This run uses the IHP SG13G2 PDK with a modified .lib file. The gates' delay, capacitance and power values were changed, so the results differ from those of the original IHP SG13G2. The other PDK files (.lef, .gds, wire RC) are unchanged.

`config.mk`:
```
export PLATFORM = ihp-sg13g2
export DESIGN_NAME = sr_flag_arbiter
export DESIGN_NICKNAME = d
export VERILOG_FILES = /design/src/rtl/sr_flag_arbiter.sv
export SDC_FILE = /design/constraint.sdc
export NUM_CORES = 1
export LEC_CHECK = 0
export BUFFER_PORTS_ARGS = -buffer_cell sg13g2_buf_2
export CAP_MARGIN = 20
export CORE_ASPECT_RATIO = 0.9
export CORE_UTILIZATION = 34
export CTS_BUF_LIST = sg13g2_buf_8
export CTS_CLUSTER_DIAMETER = 60
export DETAILED_ROUTE_END_ITERATION = 12
export LIB_FILES = /design/modified/sg13g2_stdcell_typ_1p20V_25C.lib
export PLACE_DENSITY = 0.68
export SLEW_MARGIN = 10
export SYNTH_ARGS = -nofsm -noshare
export SYNTH_HDL_FRONTEND = slang
export SYNTH_SLANG_ARGS = --single-unit
```
`constraint.sdc`:
```
create_clock -name clk -period 2.3 [get_ports clk]
set_input_delay 0.23 -clock clk [delete_from_list [all_inputs] [get_ports clk]]
set_output_delay 0.23 -clock clk [all_outputs]
set_load 0.01 [all_outputs]
```
`src/rtl/sr_flag_arbiter.sv`:
```
// Round-robin arbiter that lets NREQ requesters set/clear flags in a shared SR latch bank,
// driving exactly one latch at a time and reporting a readback mismatch or bad index via err.
module sr_flag_arbiter #(
  parameter int NREQ       = 4,
  parameter int NFLAG      = 8,
  parameter int IDXW       = 3,
  parameter int SETTLE_CYC = 1
) (
  input  logic                   clk,
  input  logic                   rst,
  input  logic [NREQ-1:0]        req,
  input  logic [NREQ-1:0]        op,
  input  logic [NREQ*IDXW-1:0]   idx,
  output logic [NREQ-1:0]        gnt,
  output logic                   err,
  output logic                   busy,
  output logic [NFLAG-1:0]       lat_S,
  output logic [NFLAG-1:0]       lat_R,
  output logic [NFLAG-1:0]       lat_en,
  input  logic [NFLAG-1:0]       lat_q
);
  localparam int PW = $clog2(NREQ);
  localparam int CW = $clog2(SETTLE_CYC + 1);

  typedef enum logic [1:0] {IDLE, DRIVE, CHECK} state_t;

  state_t           state;
  logic [PW-1:0]    rr_ptr, cap_w, win;
  logic             cap_op, win_vld, win_bad, cap_q;
  logic [IDXW-1:0]  cap_idx, win_idx;
  logic [CW-1:0]    cnt;
  logic [NFLAG-1:0] win_dec;

  function automatic logic [PW-1:0] nxt(input logic [PW-1:0] w);
    return (int'(w) == NREQ - 1) ? '0 : w + PW'(1);
  endfunction

  // Scan from the far end back toward rr_ptr so the closest requester wins.
  always_comb begin
    win     = '0;
    win_vld = 1'b0;
    for (int j = NREQ - 1; j >= 0; j--) begin
      if (req[(int'(rr_ptr) + j) % NREQ]) begin
        win     = PW'((int'(rr_ptr) + j) % NREQ);
        win_vld = 1'b1;
      end
    end
  end

  assign win_idx = idx[int'(win)*IDXW +: IDXW];
  assign win_bad = {1'b0, win_idx} >= (IDXW+1)'(NFLAG);

  always_comb begin
    win_dec = '0;
    cap_q   = 1'b0;
    for (int f = 0; f < NFLAG; f++) begin
      win_dec[f] = (win_idx == IDXW'(f));
      if (cap_idx == IDXW'(f)) cap_q = lat_q[f];
    end
  end

  always_ff @(posedge clk) begin
    if (rst) begin
      state   <= IDLE;
      gnt     <= '0;
      err     <= 1'b0;
      busy    <= 1'b0;
      lat_S   <= '0;
      lat_R   <= '0;
      lat_en  <= '0;
      rr_ptr  <= '0;
      cap_w   <= '0;
      cap_op  <= 1'b0;
      cap_idx <= '0;
      cnt     <= '0;
    end else begin
      gnt <= '0;
      err <= 1'b0;
      unique case (state)
        IDLE: begin
          if (win_vld) begin
            cap_w   <= win;
            cap_op  <= op[win];
            cap_idx <= win_idx;
            cnt     <= '0;
            busy    <= 1'b1;
            if (win_bad) begin
              // Nothing to drive: complete immediately with an error.
              state  <= CHECK;
              gnt    <= NREQ'(1) << win;
              err    <= 1'b1;
              rr_ptr <= nxt(win);
            end else begin
              state  <= DRIVE;
              lat_en <= win_dec;
              lat_S  <= op[win] ? win_dec : '0;
              lat_R  <= op[win] ? '0 : win_dec;
            end
          end
        end
        DRIVE: begin
          if (cnt == CW'(SETTLE_CYC - 1)) begin
            // Q has settled under the drive; sample it as the drive is released.
            state  <= CHECK;
            lat_en <= '0;
            lat_S  <= '0;
            lat_R  <= '0;
            gnt    <= NREQ'(1) << cap_w;
            err    <= (cap_q != cap_op);
            rr_ptr <= nxt(cap_w);
          end else begin
            cnt <= cnt + CW'(1);
          end
        end
        CHECK: begin
          state <= IDLE;
          busy  <= 1'b0;
        end
        default: state <= IDLE;
      endcase
    end
  end
endmodule

```
`ihp-sg13g2_excerpts/config.mk`:
```
# From ihp-sg13g2/config.mk (excerpt)
# The design's config.mk overrides what is set with ?=.
export DONT_USE_CELLS += \
sg13g2_lgcp_1 \
sg13g2_sighold \
sg13g2_slgcp_1 \
sg13g2_dfrbp_2
export CORE_MARGIN ?= 17.5
export PLACE_DENSITY ?= 0.65
export MIN_ROUTING_LAYER    ?= Metal2
export MAX_ROUTING_LAYER    ?= Metal5
```
`ihp-sg13g2_excerpts/tech.lef`:
```
# From ihp-sg13g2/lef/sg13g2_tech.lef (excerpt)
LAYER Metal1
  TYPE ROUTING ;
  DIRECTION HORIZONTAL ;
  PITCH 0.42 ;
  WIDTH 0.16 ;
END Metal1
LAYER Metal2
  TYPE ROUTING ;
  DIRECTION VERTICAL ;
  PITCH 0.48 ;
  WIDTH 0.20 ;
END Metal2
LAYER Metal3
  TYPE ROUTING ;
  DIRECTION HORIZONTAL ;
  PITCH 0.42 ;
  WIDTH 0.20 ;
END Metal3
LAYER Metal4
  TYPE ROUTING ;
  DIRECTION VERTICAL ;
  PITCH 0.48 ;
  WIDTH 0.20 ;
END Metal4
LAYER Metal5
  TYPE ROUTING ;
  DIRECTION HORIZONTAL ;
  PITCH 0.42 ;
  WIDTH 0.20 ;
END Metal5
# From ihp-sg13g2/lef/sg13g2_stdcell.lef (excerpt)
SITE CoreSite
  CLASS CORE ;
  SIZE 0.48 BY 3.78 ;
END CoreSite
```
`ihp-sg13g2_excerpts/setRC.tcl`:
```
# From ihp-sg13g2/setRC.tcl (excerpt)
# kohm/um and pF/um, for estimates until the routed wires are extracted.
set_layer_rc -layer Metal2 -resistance 2.53519E-03 -capacitance 1.69121E-04
set_layer_rc -layer Metal3 -resistance 1.54329E-03 -capacitance 1.82832E-04
set_layer_rc -layer Metal4 -resistance 6.31424E-04 -capacitance 1.66454E-04
set_layer_rc -layer Metal5 -resistance 6.84051E-04 -capacitance 8.57431E-05
set_wire_rc -signal -resistance 2.07259E-03 -capacitance 1.73072E-04
set_wire_rc -clock -resistance 2.48603E-03 -capacitance 1.44812E-04
```
`ihp-sg13g2_excerpts/modified/cells.lib`:
```
/* Modified .lib (not the original IHP SG13G2 values) */
/* An excerpt, not the whole library; the values are the modified ones that the flow read. It holds,
   for a selection of cell families, the type with the most instances after synthesis of run 1. It
   also covers part of the worst setup path after synthesis of run 1. Delay tables are given for
   some arcs of that path, cut to the rows and columns near its slews and loads. Of an arc's
   conditions, only those that set its delay on the path are kept. Further tables are examples, with
   their first few index points only. Everything else is left out. */
/* /design/modified/sg13g2_stdcell_typ_1p20V_25C.lib (modified) */
library (sg13g2_stdcell_typ_1p20V_25C) {
  delay_model : table_lookup;
  capacitive_load_unit (1,pf);
  leakage_power_unit : "1pW";
  time_unit : "1ns";
  voltage_unit : "1V";
  nom_voltage : 1.2;
  power_lut_template (POWER_7x7ds1) {
    variable_1 : input_transition_time;
    variable_2 : total_output_net_capacitance;
  }
  lu_table_template (TIMING_DELAY_7x7ds1) {
    variable_1 : input_net_transition;
    variable_2 : total_output_net_capacitance;
  }
  power_lut_template (passive_POWER_7x1ds1) {
    variable_1 : input_transition_time;
  }
  cell (sg13g2_a21oi_1) {
    area : 9.072;
    cell_leakage_power : 53.8042;
    pin (Y) {
      direction : "output";
      function : "!((A1*A2)+B1)";
      max_capacitance : 0.3;
    }
    pin (A1) {
      direction : "input";
      capacitance : 0.00355643;
      rise_capacitance : 0.00352339;
      fall_capacitance : 0.00358947;
    }
    pin (A2) {
      direction : "input";
      capacitance : 0.0035984;
      rise_capacitance : 0.00365307;
      fall_capacitance : 0.00354373;
    }
    pin (B1) {
      direction : "input";
      capacitance : 0.00339638;
      rise_capacitance : 0.00347958;
      fall_capacitance : 0.00331319;
    }
  }
  cell (sg13g2_a22oi_1) {
    area : 10.8486;
    pin (Y) {
      direction : "output";
      function : "!((A1*A2)+(B1*B2))";
      max_capacitance : 0.3;
      timing () {
        related_pin : "B2";
        timing_sense : negative_unate;
        timing_type : combinational;
        when : "(A1 * !A2)";
        cell_rise (TIMING_DELAY_7x7ds1) {
          index_1 ("0.0186, 0.0966");
          index_2 ("0.001, 0.0234");
          values ( \
            "0.0591409, 0.219363", \
            "0.0928291, 0.26215" \
          );
        }
      }
    }
    pin (A1) {
      direction : "input";
      capacitance : 0.00366226;
      rise_capacitance : 0.00363507;
      fall_capacitance : 0.00368945;
    }
    pin (A2) {
      direction : "input";
      capacitance : 0.00365291;
      rise_capacitance : 0.00371353;
      fall_capacitance : 0.00359231;
    }
    pin (B1) {
      direction : "input";
      capacitance : 0.00358469;
      rise_capacitance : 0.00374656;
      fall_capacitance : 0.00342283;
    }
    pin (B2) {
      direction : "input";
      capacitance : 0.00355816;
      rise_capacitance : 0.00363297;
      fall_capacitance : 0.00348336;
    }
  }
  cell (sg13g2_and2_1) {
    area : 9.072;
    cell_leakage_power : 56.4201;
    pin (X) {
      direction : "output";
      function : "(A*B)";
      max_capacitance : 0.3;
      timing () {
        related_pin : "A";
        timing_sense : positive_unate;
        timing_type : combinational;
        cell_rise (TIMING_DELAY_7x7ds1) {
          index_1 ("0.0186, 0.0966");
          index_2 ("0.001, 0.0234, 0.039");
          values ( \
            "0.125302, 0.255305, 0.337904", \
            "0.186141, 0.317983, 0.400438" \
          );
        }
      }
    }
    pin (A) {
      direction : "input";
      capacitance : 0.00272054;
      rise_capacitance : 0.00272248;
      fall_capacitance : 0.00271859;
    }
    pin (B) {
      direction : "input";
      capacitance : 0.00271365;
      rise_capacitance : 0.00277077;
      fall_capacitance : 0.00265653;
    }
  }
  cell (sg13g2_buf_1) {
    area : 7.2576;
    cell_leakage_power : 83.8409;
    pin (X) {
      direction : "output";
      function : "A";
      max_capacitance : 0.3;
    }
    pin (A) {
      direction : "input";
      capacitance : 0.00248973;
      rise_capacitance : 0.002522;
      fall_capacitance : 0.00245746;
    }
  }
  cell (sg13g2_buf_8) {
    area : 23.5872;
    pin (X) {
      direction : "output";
      function : "A";
      max_capacitance : 2.4;
      timing () {
        related_pin : "A";
        timing_sense : positive_unate;
        timing_type : combinational;
        cell_rise (TIMING_DELAY_7x7ds1) {
          index_1 ("0.0186, 0.0966, 0.174");
          index_2 ("0.001, 0.1872");
          values ( \
            "0.0715141, 0.16475", \
            "0.119908, 0.21465", \
            "0.151393, 0.248648" \
          );
        }
      }
    }
    pin (A) {
      direction : "input";
      capacitance : 0.00942236;
      rise_capacitance : 0.00957974;
      fall_capacitance : 0.00926499;
    }
  }
  cell (sg13g2_dfrbpq_1) {
    area : 48.9888;
    cell_leakage_power : 214.417;
    pin (Q) {
      direction : "output";
      function : "IQ";
      max_capacitance : 0.3;
      timing () {
        related_pin : "CLK";
        timing_sense : non_unate;
        timing_type : rising_edge;
        cell_rise (TIMING_DELAY_7x7ds1) {
          index_1 ("0.0186, 0.0966");
          index_2 ("0.001, 0.0234");
          values ( \
            "0.326692, 0.463052", \
            "0.405215, 0.542777" \
          );
        }
      }
    }
    pin (CLK) {
      direction : "input";
      capacitance : 0.00371137;
      rise_capacitance : 0.00397893;
      fall_capacitance : 0.00339922;
      internal_power () {
        rise_power (passive_POWER_7x1ds1) {
          index_1 ("0.0186, 0.0966, 0.174");
          values ( \
            "0.0129248, 0.0124728, 0.0125037" \
          );
        }
      }
    }
    pin (D) {
      direction : "input";
      capacitance : 0.00190229;
      rise_capacitance : 0.00188877;
      fall_capacitance : 0.00191582;
    }
    pin (RESET_B) {
      direction : "input";
      capacitance : 0.00681612;
      rise_capacitance : 0.00682943;
      fall_capacitance : 0.00680503;
    }
    ff (IQ,IQN) {
      clear : "RESET_B'";
      clocked_on : "CLK";
      next_state : "D";
    }
  }
  cell (sg13g2_inv_1) {
    area : 5.4432;
    cell_leakage_power : 40.9521;
    pin (Y) {
      direction : "output";
      function : "!(A)";
      max_capacitance : 0.3;
      timing () {
        related_pin : "A";
        timing_sense : negative_unate;
        timing_type : combinational;
        cell_rise (TIMING_DELAY_7x7ds1) {
          index_1 ("0.0186, 0.0966");
          index_2 ("0.001, 0.0234");
          values ( \
            "0.0322866, 0.133288", \
            "0.0625384, 0.199985" \
          );
        }
      }
    }
    pin (A) {
      direction : "input";
      capacitance : 0.00361299;
      rise_capacitance : 0.00367819;
      fall_capacitance : 0.00354779;
    }
  }
  cell (sg13g2_mux4_1) {
    area : 38.1024;
    cell_leakage_power : 265.036;
    pin (X) {
      direction : "output";
      function : "(A0*(!S0*!S1))+(A1*(S0*!S1))+(A2*(!S0*S1))+(A3*(S0*S1))";
      max_capacitance : 0.3;
      timing () {
        related_pin : "S0";
        timing_sense : negative_unate;
        timing_type : combinational;
        when : "(A2 * !A3 * S1)";
        cell_fall (TIMING_DELAY_7x7ds1) {
          index_1 ("0.0186, 0.0966, 0.174");
          index_2 ("0.001, 0.0234, 0.039");
          values ( \
            "0.245492, 0.347482, 0.398166", \
            "0.295379, 0.397191, 0.448012", \
            "0.327203, 0.428904, 0.479173" \
          );
        }
      }
      internal_power () {
        related_pin : "S1";
        rise_power (POWER_7x7ds1) {
          index_1 ("0.0186, 0.0966");
          index_2 ("0.001, 0.0234");
          values ( \
            "0.010188, 0.0105979", \
            "0.0105899, 0.0110864" \
          );
        }
      }
    }
    pin (A0) {
      direction : "input";
      capacitance : 0.00367277;
      rise_capacitance : 0.00373016;
      fall_capacitance : 0.00361537;
    }
    pin (A1) {
      direction : "input";
      capacitance : 0.00364286;
      rise_capacitance : 0.00369673;
      fall_capacitance : 0.003589;
    }
    pin (A2) {
      direction : "input";
      capacitance : 0.00367099;
      rise_capacitance : 0.0037261;
      fall_capacitance : 0.00361588;
    }
    pin (A3) {
      direction : "input";
      capacitance : 0.00375251;
      rise_capacitance : 0.00380607;
      fall_capacitance : 0.00369893;
    }
    pin (S0) {
      direction : "input";
      capacitance : 0.0108884;
      rise_capacitance : 0.0129765;
      fall_capacitance : 0.00880031;
    }
    pin (S1) {
      direction : "input";
      capacitance : 0.00662383;
      rise_capacitance : 0.00669676;
      fall_capacitance : 0.0065509;
    }
  }
  cell (sg13g2_nand2_1) {
    area : 7.2576;
    cell_leakage_power : 46.31;
    pin (Y) {
      direction : "output";
      function : "!(A*B)";
      max_capacitance : 0.3;
      timing () {
        related_pin : "A";
        timing_sense : negative_unate;
        timing_type : combinational;
        cell_rise (TIMING_DELAY_7x7ds1) {
          index_1 ("0.0186, 0.0966");
          index_2 ("0.001, 0.0234, 0.039");
          values ( \
            "0.0302149, 0.115524, 0.173028", \
            "0.0581284, 0.172252, 0.231807" \
          );
        }
      }
    }
    pin (A) {
      direction : "input";
      capacitance : 0.0034054;
      rise_capacitance : 0.00345462;
      fall_capacitance : 0.00335618;
    }
    pin (B) {
      direction : "input";
      capacitance : 0.00351418;
      rise_capacitance : 0.00365332;
      fall_capacitance : 0.00337504;
    }
  }
  cell (sg13g2_nor2_1) {
    area : 7.2576;
    cell_leakage_power : 42.291;
    pin (Y) {
      direction : "output";
      function : "!(A+B)";
      max_capacitance : 0.3;
      internal_power () {
        related_pin : "B";
        rise_power (POWER_7x7ds1) {
          index_1 ("0.0186, 0.0966");
          index_2 ("0.001, 0.0234");
          values ( \
            "0.00161027, 0.00191146", \
            "0.00155014, 0.00172886" \
          );
        }
      }
    }
    pin (A) {
      direction : "input";
      capacitance : 0.00297987;
      rise_capacitance : 0.00295194;
      fall_capacitance : 0.0030078;
    }
    pin (B) {
      direction : "input";
      capacitance : 0.00286068;
      rise_capacitance : 0.00293291;
      fall_capacitance : 0.00278843;
    }
  }
  cell (sg13g2_nor3_1) {
    area : 9.072;
    pin (Y) {
      direction : "output";
      function : "!(A+B+C)";
      max_capacitance : 0.3;
      timing () {
        related_pin : "C";
        timing_sense : negative_unate;
        timing_type : combinational;
        cell_rise (TIMING_DELAY_7x7ds1) {
          index_1 ("0.0186, 0.0966, 0.174");
          index_2 ("0.001, 0.0234");
          values ( \
            "0.0928993, 0.432476", \
            "0.135078, 0.482191", \
            "0.162912, 0.533443" \
          );
        }
      }
    }
    pin (A) {
      direction : "input";
      capacitance : 0.00295076;
      rise_capacitance : 0.00291073;
      fall_capacitance : 0.00299078;
    }
    pin (B) {
      direction : "input";
      capacitance : 0.00296181;
      rise_capacitance : 0.0029524;
      fall_capacitance : 0.00297124;
    }
    pin (C) {
      direction : "input";
      capacitance : 0.00284078;
      rise_capacitance : 0.00291666;
      fall_capacitance : 0.00276491;
    }
  }
  cell (sg13g2_o21ai_1) {
    area : 9.072;
    cell_leakage_power : 94.98;
    pin (Y) {
      direction : "output";
      function : "!((A1+A2)*B1)";
      max_capacitance : 0.3;
      timing () {
        related_pin : "A1";
        timing_sense : negative_unate;
        timing_type : combinational;
        cell_rise (TIMING_DELAY_7x7ds1) {
          index_1 ("0.0186, 0.0966, 0.174");
          index_2 ("0.001, 0.0234, 0.039");
          values ( \
            "0.121652, 0.407001, 0.602391", \
            "0.173534, 0.465978, 0.661883", \
            "0.207269, 0.516452, 0.713074" \
          );
        }
      }
    }
    pin (A1) {
      direction : "input";
      capacitance : 0.00320297;
      rise_capacitance : 0.00329097;
      fall_capacitance : 0.00311497;
    }
    pin (A2) {
      direction : "input";
      capacitance : 0.00317357;
      rise_capacitance : 0.00335116;
      fall_capacitance : 0.00299598;
    }
    pin (B1) {
      direction : "input";
      capacitance : 0.00304915;
      rise_capacitance : 0.00313464;
      fall_capacitance : 0.00296366;
    }
  }
  cell (sg13g2_or3_1) {
    area : 12.7008;
    cell_leakage_power : 70.7153;
    pin (X) {
      direction : "output";
      function : "(A+B+C)";
      max_capacitance : 0.3;
      timing () {
        related_pin : "B";
        timing_sense : positive_unate;
        timing_type : combinational;
        cell_fall (TIMING_DELAY_7x7ds1) {
          index_1 ("0.0186, 0.0966, 0.174");
          index_2 ("0.001, 0.0234");
          values ( \
            "0.152447, 0.241682", \
            "0.185964, 0.275517", \
            "0.210831, 0.302267" \
          );
        }
      }
    }
    pin (A) {
      direction : "input";
      capacitance : 0.00262017;
      rise_capacitance : 0.00263086;
      fall_capacitance : 0.0026095;
    }
    pin (B) {
      direction : "input";
      capacitance : 0.00255291;
      rise_capacitance : 0.00259002;
      fall_capacitance : 0.00251579;
    }
    pin (C) {
      direction : "input";
      capacitance : 0.00242711;
      rise_capacitance : 0.00252438;
      fall_capacitance : 0.00232985;
    }
  }
  cell (sg13g2_tiehi) {
    area : 7.2576;
    cell_leakage_power : 22.6458;
    pin (L_HI) {
      direction : "output";
      function : "1";
    }
  }
  cell (sg13g2_xnor2_1) {
    area : 14.5152;
    cell_leakage_power : 140.232;
    pin (Y) {
      direction : "output";
      function : "!(A^B)";
      max_capacitance : 0.3;
      timing () {
        related_pin : "A";
        timing_sense : non_unate;
        timing_type : combinational;
        cell_rise (TIMING_DELAY_7x7ds1) {
          index_1 ("0.0186, 0.0966");
          index_2 ("0.001, 0.0234, 0.039");
          values ( \
            "0.0859458, 0.294536, 0.436628", \
            "0.129462, 0.345361, 0.488029" \
          );
        }
      }
    }
    pin (A) {
      direction : "input";
      capacitance : 0.00663371;
      rise_capacitance : 0.00667288;
      fall_capacitance : 0.00659455;
    }
    pin (B) {
      direction : "input";
      capacitance : 0.00600421;
      rise_capacitance : 0.00602934;
      fall_capacitance : 0.00597907;
    }
  }
}
```
The following results are with the modified .lib, not the original.
# After elaboration in Yosys (flattened, before gate mapping)
# Cells that the tools add are included.
# totals
mem_bits_rw	0
input_bits	30
word_cells	112
romBits	0
latch_bits	0
register_bits	41
n_memories	0
# op_classes
n_bitwise	5
order_cmp	5
n_eq_ne	20
muxes	47
mul	1
reduce_logical	15
n_shift	2
div_mod_pow	0
addsub	5
# op_table
operator	count
$mux 8	6
$pmux 8 s2	3
$eq 3x3->1 const B	8
$mux 1	23
$mux 2	7
$eq 3x2->1 const B	4
$lt 3x4->1 const B	3
$shiftx 12x5->3	1
$bmux 1 s2	5
$reduce_and 2->1	5
$eq 3x1->1 const B	2
$logic_not 3->1	2
$lt 2x3->1 const B	2
$reduce_or 2->1	3
$add 2x1->2 const B	2
$add 2x2->2 const B	2
$eq 2x1->1 const B	2
$mul 2x2->4 const B	1
$ne 2x2->1 const B	2
$pmux 1 s2	2
$pmux 2 s2	1
$reduce_bool 2->1	2
$shl 1x2->4 const A	1
$and 1x1->1 const A	3
7 further kinds	8

# Longest topological paths before layout
# Gate-level depths: netlist of run 1.
# depth
depth_word	16
mapped_depth	9

# Worst setup path after synthesis of run 1
# Ideal clock, no wire load.
# synth_path
kind	flip-flop to flip-flop
start	register rr_ptr[0]
end	register lat_R[0]
t_arrival_ns	1.919
path_buffers	1
required_time_ns	2.009
path_stages_with_launch	9
setup_time_ns	0.291
slack_ns	0.090
synth_period_minus_slack_ns	2.210
cell_sequence	dfrbpq_1 -> nor2b_1 -> or3_1 -> a22oi_1 -> buf_8 -> mux4_1 -> nor3_1 -> a22oi_1 -> nor2_1
# synth_via
elab_chain_len	14
word_cells_on_any_way	32
# synth_rtl
element	line	text
from (decl)	28	logic [PW-1:0] rr_ptr, cap_w, win;
from (signal assigned)	92	rr_ptr <= nxt(win);
from (signal assigned)	110	rr_ptr <= nxt(cap_w);
$add 2x2->2	43, 44	
$bmux 1 s2	43	if (req[(int'(rr_ptr) + j) % NREQ]) begin
$mux 1 (implied by the code) (2 in series)	43	
$mux 2 (4 in series)	43	
$mul 2x2->4	50	assign win_idx = idx[int'(win)*IDXW +: IDXW];
$shiftx 12x5->3	50	
$logic_not 3->1	57	win_dec[f] = (win_idx == IDXW'(f));
$mux 8	97	lat_R <= op[win] ? '0 : win_dec;
$mux 8	81	if (win_vld) begin
$pmux 8 s2	79	unique case (state)
to (signal assigned)	97	
to (decl)	18	output logic [NFLAG-1:0] lat_R,
# Several ways; a longest one is shown, not always the timed one. The select of a mux whose other input is x is not followed.
# A chain may end at the register's enable or synchronous reset.

# The excerpt's cells in the synthesized netlist of run 1
# synth_cell_usage
cell	count	total_area_um2
dfrbpq_1	40	1959.6
nor2_1	27	196.0
nand2_1	22	159.7
a21oi_1	21	190.5
a22oi_1	15	162.7
buf_1	9	65.3
mux4_1	7	266.7
inv_1	5	27.2
nor3_1	3	27.2
buf_8	2	47.2
xnor2_1	2	29.0
and2_1	2	18.1
or3_1	1	12.7
o21ai_1	1	9.1
tiehi	1	7.3
types not in the excerpt (13)	35	362.9
all cells	193	3541.1

# Cell delays on the worst setup path before layout of run 1
# Ideal clock, no wire load.
# synth_path_start
kind	flip-flop to flip-flop
launch_clk_at_ns	0.0000
# synth_path_arcs
cell	arc	edge_in_out	input_slew_ns	output_load_pF	arc_delay_ns	out_arrival_ns
dfrbpq_1	CLK->Q	rise->rise	0.0000	0.0128	0.3798	0.3798
nor2b_1	A->Y	rise->fall	0.1307	0.0048	0.1060	0.4858
or3_1	B->X	fall->fall	0.0724	0.0035	0.1855	0.6712
a22oi_1	B2->Y	fall->rise	0.0431	0.0096	0.1322	0.8034
buf_8	A->X	rise->rise	0.1544	0.0683	0.1784	0.9818
mux4_1	S0->X	rise->fall	0.0664	0.0254	0.3844	1.3662
nor3_1	C->Y	fall->rise	0.1340	0.0111	0.3105	1.6767
a22oi_1	B2->Y	rise->fall	0.3165	0.0028	0.1274	1.8041
nor2_1	B->Y	fall->rise	0.1205	0.0019	0.1152	1.9192
# synth_path_end
t_arrival_ns	1.9192
required_time_ns	2.0092
slack_ns	0.0900

The following results are with the modified .lib, not the original.
==> flow_metrics.env, run 1 <==
export IMPL_cts_made_buffers=9
export IMPL_yosys_warnings=1
export IMPL_viasPerCell=5.43
export IMPL_tightest_slew_ps=385
export IMPL_hold_depth=2
export IMPL_syn_to_final_growth_pct=42.8
export IMPL_min_to="lat_R[5]"
export IMPL_io_pins=60
export IMPL_drt_metal2_wl_um=4440
export IMPL_grt_pass1_wl_um=12000
export IMPL_final_period_utilization=1.09
export IMPL_drtAntennaViolNets=0
export IMPL_path_clk_slew_ps=40
export IMPL_tap_cells=0
export IMPL_antennaDiodeCount=0
export IMPL_htreeDepth=3
export IMPL_stdcell_count=351
export IMPL_cpPeakStageDelay_ps=420
export IMPL_grt_max_degree=9
export IMPL_vias=1905
export IMPL_die_area_um2=18800
export IMPL_cts_sinks=40
export IMPL_critical_path_required_ps=2250
export IMPL_rsz0062_at_grt="true"
export IMPL_hold_path_startpoint="rst"
export IMPL_fin_skew_ps=4.08
export IMPL_clock_latency_ps=240
export IMPL_fanout_violations=0
export IMPL_placed_area_um2=4540
export IMPL_mostFrequentLayoutCell="buf_2"
export IMPL_wl_metal4_um=260
export IMPL_clk_path_buf_depth=2
export IMPL_timing_rr_end="rr_ptr[0]"
export IMPL_routed_wl_um=8240
export IMPL_drive_above_1_share=0.285
export IMPL_wl_per_cell_um=23.5
export IMPL_drt_first_pass_iters=4
export IMPL_hp_class="in2reg"
export IMPL_cts_tree="built"
export IMPL_reg2reg_from="rr_ptr[0]"
export IMPL_synth_area_um2=3540
export IMPL_ys_seq_area_frac=0.553
export IMPL_numPlacedInstances=312
export IMPL_fin_util=0.500
export IMPL_power_uw=1910
export IMPL_cp_cell_sequence="buf_2, buf_1, buf_1, buf_1, buf_1, buf_1, buf_1, buf_1, buf_1, buf_1, buf_1, buf_1, buf_1, buf_1, buf_1, buf_1, a21oi_1, nor2_1"
export IMPL_final_hold_viol_count=0
export IMPL_power_density_nw_per_um2=377
export IMPL_reg2reg_depth=18
export IMPL_setup_viol=19
export IMPL_die_h_um=132
export IMPL_ys_types=28
export IMPL_critPathArrivalTime_ps=2450
export IMPL_critical_path_class="reg2reg"
export IMPL_rows=25
export IMPL_drt_iter0_markers=134
export IMPL_nNetsFinal=383
export IMPL_drv_cap=0
export IMPL_coreArea_um2=10100
export IMPL_maxSlewHeadroom=0.846
export IMPL_violations="setup timing"
export IMPL_reg2reg_slack_ps=-210
export IMPL_ys_seq_elements=40
export IMPL_antenna_found_initial=0
export IMPL_die_w_um=143
export IMPL_hpwl_um=6250
export IMPL_synth_avg_cell_area_um2=18.4
export IMPL_numPortBuffers=59
export IMPL_routabilityCongestion=0.476
export IMPL_syn_inst=193
export IMPL_fin_ws_ps=-207
export IMPL_period_minus_slack_ps=2510
export IMPL_initial_core_util=0.350
export IMPL_ir_drop_mv=4.22
export IMPL_fin_area_um2=5060
export IMPL_cp_slowest_cell="dfrbpq_2"
export IMPL_cts_root_buf="buf_8"
export IMPL_grt_ovfl_total=0
export IMPL_drv_slew=0
export IMPL_nFillCells=590
export IMPL_ys_dominant_reg_cell="dfrbpq_1"
export IMPL_end_kind="flip-flop"
export IMPL_grt_pass1_vias=1830
export IMPL_metal3_length_um=3530
export IMPL_grt_util_all_layers=0.0585
export IMPL_startpoint_type="flip-flop"
export IMPL_drc_errors=0
export IMPL_cp_max_fo=3
export IMPL_cpMostUsedCell="buf_1"
export IMPL_status="complete, but fails checks"
export IMPL_clock_fmax_ghz=0.399
export IMPL_final_cell_mix="buf_2 (67), buf_1 (50), tiehi (40), dfrbpq_1 (38), nor2_1 (23)"
export IMPL_cellLeakagePower_uw=0.149
==> critical path: cells and delay by family, from the launching register on <==
family / cells / cell delay (ps)
AO/OA/AOI/OAI: 1 / 70
buffers and inverters: 16 / 1620
flip-flops: 1 / 420
AND/OR/NAND/NOR: 1 / 110
==> state kept, by name, indices dropped and copies added (netlist names) <==
| signal | flops |
|---|---|
| err | 1 |
| cap_w | 2 |
| cap_idx | 3 |
| lat_R | 8 |
| state | 2 |
| busy | 1 |
| lat_S | 8 |
| rr_ptr | 2 |
| cap_op | 1 |
| lat_en | 8 |
| gnt | 4 |
==> cells in the mapped netlist, drive strengths merged (2+ instances only) <==
cell / n / area (um^2)
a21oi: 21 / 191
a22oi: 15 / 163
and2: 2 / 18.1
buf: 13 / 136
dfrbpq: 40 / 1960
inv: 5 / 27.2
mux4: 7 / 267
nand2: 22 / 160
nand2b: 8 / 72.6
nand3: 8 / 72.6
nand3b: 3 / 38.1
nor2: 29 / 218
nor2b: 6 / 58.1
nor3: 3 / 27.2
nor4: 2 / 21.8
xnor2: 2 / 29.0
==> area by class of cell <==
| class | count | area, um^2 | share of cell area |
|---|---|---|---|
| flip-flops and latches | 40 | 1960 | 0.388 |
| multi-input cells | 134 | 1450 | 0.287 |
| repair buffers | 123 | 1110 | 0.220 |
| tie cells | 40 | 290 | 0.0574 |
| clock buffers | 9 | 212 | 0.0420 |
| inverters | 5 | 29.0 | 0.00574 |
==> stage by stage <==
stage               setup TNS (ps)  setup WS [ps]  hold WS, ps
finish                        -845           -207          322
global route                 -3820           -387          322
CTS                           -486          -78.4          305
detailed placement            -306          -85.5          573
global placement              -179          -65.3          561
floorplan                        0           90.0          578
==> report_power, final <==
part / internal (uW) / switching (uW)
combinational: 144 / 154
sequential: 1160 / 19.6
clock: 223 / 211
==> routing by layer <==
metal / global-route usage / share of wire / vias up
Metal1: - / - / 983
Metal2: 0.144 / 0.54 / 861
Metal3: 0.0947 / 0.43 / 61
Metal5: 0 / 0 / -
Metal4: 0 / 0.032 / 0
==> worst max path at each step <==
stage                    from         to  slack (ps)  cells after the start
floorplan           rr_ptr[0]   lat_R[0]          90                      8
global placement    rr_ptr[0]   lat_S[3]         -70                      9
detailed placement  rr_ptr[0]   lat_S[2]         -90                      9
CTS                 rr_ptr[0]   lat_S[0]         -80                     10
global route        rr_ptr[0]  rr_ptr[0]        -390                     18
finish              rr_ptr[0]  rr_ptr[0]        -210                     18
==> kinds of logic after synthesis <==
| kind of cell | Yosys count | synth area share |
|---|---|---|
| AOI/OAI and AO/OA | 38 | 0.106 |
| DFF | 40 | 0.553 |
| other | 1 | 0.00205 |
| muxes | 8 | 0.0804 |
| and+or+nand+nor | 86 | 0.204 |
| xor gates and xnor gates | 2 | 0.00820 |
| buffers and inverters | 18 | 0.0461 |
==> repair_timing <==
item / CTS / global route
resized for setup: 2 / 19
hold buffers: 0 / 0
setup buffers: 7 / 23
endpoints found under the hold margin: 0 / 0
endpoints found under the setup margin: 19 / 26
pin swaps: 10 / 8
No activity file was read; power rests on OpenSTA's default activity.
==> inputs of run 2 (changes only) <==
- RECOVER_POWER: default -> 25
The following results are with the modified .lib, not the original.
==> run 2 against run 1 <==
Compared with the run above: the run still ends with setup timing unresolved; die area is the same; combinational power is essentially flat; final cell count is the same; clock-buffer cell count is the same; via count shrank 0.63%; sequential share of layout area grew 0.14 points; power shrank 0.17%; clock skew shrank 0.69 ps; flip-flop and latch count is the same; cell area shrank 0.36%.
==> flow_metrics.env, run 2 (synthesis gave the netlist of run 1 again) <==
export IMPL_status="complete, but fails checks"
export IMPL_violations="setup timing"
export IMPL_vias=1893
export IMPL_numPortBuffers=59
export IMPL_cts_root_buf="buf_8"
export IMPL_ir_drop_mv=4.27
export IMPL_grt_pass1_vias=1830
export IMPL_cp_max_fo=3
export IMPL_drt_first_pass_iters=4
export IMPL_cts_tree="built"
export IMPL_reg2reg_from="rr_ptr[0]"
export IMPL_path_clk_slew_ps=40
export IMPL_rsz0062_at_grt="true"
export IMPL_setup_viol=18
export IMPL_rows=25
export IMPL_hold_depth=2
export IMPL_htreeDepth=3
export IMPL_cellLeakagePower_uw=0.149
export IMPL_mostFrequentLayoutCell="buf_1"
export IMPL_wl_per_cell_um=23.4
export IMPL_cp_slowest_cell="dfrbpq_2"
export IMPL_drv_slew=0
export IMPL_final_period_utilization=1.09
export IMPL_grt_util_all_layers=0.0585
export IMPL_grt_ovfl_total=0
export IMPL_reg_top3="lat_R x8, lat_S x8, lat_en x8"
export IMPL_tap_cells=0
export IMPL_clock_latency_ps=240
export IMPL_routed_wl_um=8220
export IMPL_final_cell_mix="buf_1 (60), buf_2 (57), tiehi (40), dfrbpq_1 (38), nor2_1 (23)"
export IMPL_viasPerCell=5.39
export IMPL_fin_area_um2=5040
export IMPL_fanout_violations=0
export IMPL_drt_iter0_markers=94
export IMPL_reg2reg_slack_ps=-210
export IMPL_antennaDiodeCount=0
export IMPL_cts_made_buffers=9
export IMPL_clock_fmax_ghz=0.399
export IMPL_io_pins=60
export IMPL_cpMostUsedCell="buf_1"
export IMPL_maxSlewHeadroom=0.846
export IMPL_end_kind="flip-flop"
export IMPL_grt_pass1_wl_um=12000
export IMPL_hold_path_startpoint="rst"
export IMPL_antenna_found_initial=0
export IMPL_drc_errors=0
export IMPL_final_hold_viol_count=0
export IMPL_drive_above_1_share=0.256
export IMPL_tightest_slew_ps=385
export IMPL_grt_max_degree=9
export IMPL_nNetsFinal=383
export IMPL_syn_to_final_growth_pct=42.3
export IMPL_die_h_um=132
export IMPL_startpoint_type="flip-flop"
export IMPL_die_w_um=143
export IMPL_cts_hold_buffers=0
export IMPL_min_to="lat_R[5]"
export IMPL_die_area_um2=18800
export IMPL_cpPeakStageDelay_ps=420
export IMPL_drtAntennaViolNets=0
export IMPL_critPathArrivalTime_ps=2450
export IMPL_cts_sinks=40
export IMPL_routabilityCongestion=0.476
export IMPL_critical_path_class="reg2reg"
export IMPL_cp_cell_sequence="buf_2, buf_1, buf_1, buf_1, buf_1, buf_1, buf_1, buf_1, buf_1, buf_1, buf_1, buf_1, buf_1, buf_1, buf_1, buf_1, a21oi_1, nor2_1"
export IMPL_critical_path_required_ps=2250
export IMPL_hp_class="in2reg"
export IMPL_fin_util=0.498
export IMPL_fin_skew_ps=3.39
export IMPL_period_minus_slack_ps=2510
export IMPL_drv_cap=0
export IMPL_initial_core_util=0.350
export IMPL_timing_rr_end="rr_ptr[0]"
export IMPL_coreArea_um2=10100
export IMPL_reg2reg_depth=18
export IMPL_placed_area_um2=4540
export IMPL_clk_path_buf_depth=2
export IMPL_power_density_nw_per_um2=378
export IMPL_hpwl_um=6250
export IMPL_fin_ws_ps=-208
==> run 2: changes by cell type in the layout (fill, tap and decap cells not counted) <==
cell   change
buf_1     +10
buf_2     -10
==> run 2: area by class of cell <==
type / instances / area [um^2]
clock buffer: 9 / 212
tie: 40 / 290
multi-input combinational: 134 / 1450
fill: 590 / 5070
sequential: 40 / 1960
inverter: 5 / 29.0
timing repair buffer: 123 / 1090
==> run 2: metrics by stage <==
stage	cells	setup TNS, ps	total power (uW)	hold WS [ps]	worst slack, ps
floorplan	232	0	1350	578	90.0
global placement	312	-179	1440	561	-65.3
detailed placement	312	-306	1440	573	-85.5
CTS	328	-486	1880	305	-78.4
global route	351	-3820	1970	322	-387
finish	351	-832	1910	324	-208
==> run 2: layer usage <==
metal	wire, um	part of all wire	up-vias	GRT usage
Metal4	281	0.034	0	0
Metal3	3510	0.43	67	0.0947
Metal2	4430	0.54	843	0.144
Metal5	0	0	-	0
Metal1	-	-	983	-
==> run 2: worst max-delay path by stage <==
stage | slack, ps | end | cells past startpoint | start
after global routing | -390 | rr_ptr[0] | 18 | rr_ptr[0]
after CTS | -80 | lat_S[0] | 10 | rr_ptr[0]
after global placement | -70 | lat_S[3] | 9 | rr_ptr[0]
after detailed placement | -90 | lat_S[2] | 9 | rr_ptr[0]
final | -210 | rr_ptr[0] | 18 | rr_ptr[0]
after floorplan | 90 | lat_R[0] | 8 | rr_ptr[0]
==> run 2: repair_timing <==
item	4_1_cts	5_1_grt
setup buffers	7	23
endpoints found under the setup margin	19	26
pin swaps	10	8
resized for setup	2	19
==> run 2: critical path: cells and delay by family (launching register included) <==
family	cells	cell delay, ps
AO/OA/AOI/OAI	1	70
AND/OR/NAND/NOR	1	110
flip-flops	1	420
buffers and inverters	16	1620
==> run 2: power by group <==
part	switching (uW)	internal (uW)
logic	154	143
registers	19.6	1160
clock network	209	223
==> inputs of run 3 (changes only) <==
- SKIP_CTS_REPAIR_TIMING: default -> 1
The following results are with the modified .lib, not the original.
==> run 3 against run 2 <==
Compared with the run above: power fell by 0.45%; critical path depth did not move; critical path type unchanged; cell area fell by 1.1%; the flow still finishes with violations (setup timing); setup slack improved by 26 ps.
==> flow_metrics.env, run 3 (synthesis gave the netlist of run 1 again) <==
export IMPL_fin_ws_ps=-181
export IMPL_grt_max_degree=9
export IMPL_clk_path_buf_depth=2
export IMPL_critPathTopFamily="buffers and inverters"
export IMPL_fanout_violations=0
export IMPL_viasPerCell=5.37
export IMPL_period_minus_slack_ps=2480
export IMPL_final_hold_viol_count=0
export IMPL_cts_root_buf="buf_8"
export IMPL_drt_first_pass_iters=4
export IMPL_tightest_slew_ps=379
export IMPL_grt_ovfl_total=0
export IMPL_grt_pass1_wl_um=11700
export IMPL_clock_latency_ps=240
export IMPL_hpwl_um=6250
export IMPL_initial_core_util=0.350
export IMPL_drive_above_1_share=0.254
export IMPL_maxSlewHeadroom=0.849
export IMPL_drt_iter0_markers=86
export IMPL_drv_slew=0
export IMPL_drtAntennaViolNets=0
export IMPL_clock_fmax_ghz=0.403
export IMPL_startpoint_type="flip-flop"
export IMPL_fin_skew_ps=3.61
export IMPL_drc_errors=0
export IMPL_final_cell_mix="buf_1 (55), buf_2 (53), tiehi (40), dfrbpq_1 (38), nand2_1 (22)"
export IMPL_violations="setup timing"
export IMPL_routed_wl_um=8130
export IMPL_rows=25
export IMPL_nNetsFinal=375
export IMPL_fin_area_um2=4980
export IMPL_cellLeakagePower_uw=0.150
export IMPL_tap_cells=0
export IMPL_antenna_found_initial=0
export IMPL_setup_viol=10
export IMPL_antennaDiodeCount=0
export IMPL_critical_path_class="reg2reg"
export IMPL_wl_per_cell_um=23.7
export IMPL_power_density_nw_per_um2=381
export IMPL_end_kind="flip-flop"
export IMPL_grt_util_all_layers=0.0574
export IMPL_cts_sinks=40
export IMPL_critical_path_required_ps=2250
export IMPL_cp_cell_sequence="buf_2, buf_1, buf_1, buf_1, buf_1, buf_1, buf_1, buf_1, buf_1, buf_1, buf_1, buf_1, buf_1, buf_1, buf_1, buf_1, a21oi_1, nor2_1"
export IMPL_die_h_um=132
export IMPL_placed_area_um2=4540
export IMPL_die_w_um=143
export IMPL_critPathArrivalTime_ps=2430
export IMPL_vias=1842
export IMPL_reg_top3="lat_R x8, lat_S x8, lat_en x8"
export IMPL_final_period_utilization=1.08
export IMPL_syn_to_final_growth_pct=40.7
export IMPL_die_area_um2=18800
export IMPL_cp_max_fo=3
export IMPL_cts_tree="built"
export IMPL_mostFrequentLayoutCell="buf_1"
export IMPL_htreeDepth=3
export IMPL_numPortBuffers=59
export IMPL_ir_drop_mv=4.27
export IMPL_routabilityCongestion=0.476
export IMPL_cp_num_buf_inv=16
export IMPL_cts_made_buffers=9
export IMPL_status="complete, but fails checks"
export IMPL_rsz0062_at_grt="true"
export IMPL_io_pins=60
export IMPL_fin_util=0.493
export IMPL_grt_pass1_vias=1797
export IMPL_cpPeakStageDelay_ps=420
export IMPL_cp_slowest_cell="dfrbpq_2"
export IMPL_place_ws_ps=-85.5
export IMPL_cpMostUsedCell="buf_1"
export IMPL_coreArea_um2=10100
export IMPL_drv_cap=0
export IMPL_hp_class="in2reg"
export IMPL_path_clk_slew_ps=40
run 3: cell count changes in the layout (fill, tap and decap cells not counted), sizes merged:
cell,before,now
buf,132,124
run 3: final cells by class:
cell class / instances / area, um^2
fill: 588 / 5130
sequential: 40 / 1960
tie: 40 / 290
inverter: 5 / 29.0
timing repair buffer: 115 / 1040
multi-input combinational: 134 / 1450
clock buffer: 9 / 212
run 3: worst paths after layout:
kind	startpoint	to	slack (ps)	cells past startpoint
max	rr_ptr[0]	rr_ptr[0]	-180	18
min	rst	lat_R[5]	320	2
max reg2reg	rr_ptr[0]	rr_ptr[0]	-180	18
min reg2reg	lat_S[3]	lat_S[3]	590	2
run 3: layer usage:
layer   track usage  routed length [um]
Metal2        0.140                4360
Metal3       0.0944                3500
Metal4            0                 272
Metal5            0                   0
run 3: report_power, final:
part	internal (uW)	total (uW)	switching (uW)
clock	223	433	210
combinational	137	288	151
sequential	1160	1180	19.5
total	1520	1900	380
run 3: stage by stage:
| stage | std cells | hold WS (ps) | total power, uW | TNS [ps] |
|---|---|---|---|---|
| global route | 343 | 322 | 1960 | -3300 |
| CTS | 321 | 304 | 1870 | -940 |
| detailed placement | 312 | 573 | 1440 | -306 |
| finish | 343 | 318 | 1900 | -412 |
| global placement | 312 | 561 | 1440 | -179 |
| floorplan | 232 | 578 | 1350 | 0 |
run 3: worst register-to-register path: cells and delay by family, from the launching register on:
kind	cells	stage delay [ps]
compound gates	1	70
buf+inv	16	1590
flops	1	420
simple gates	1	110
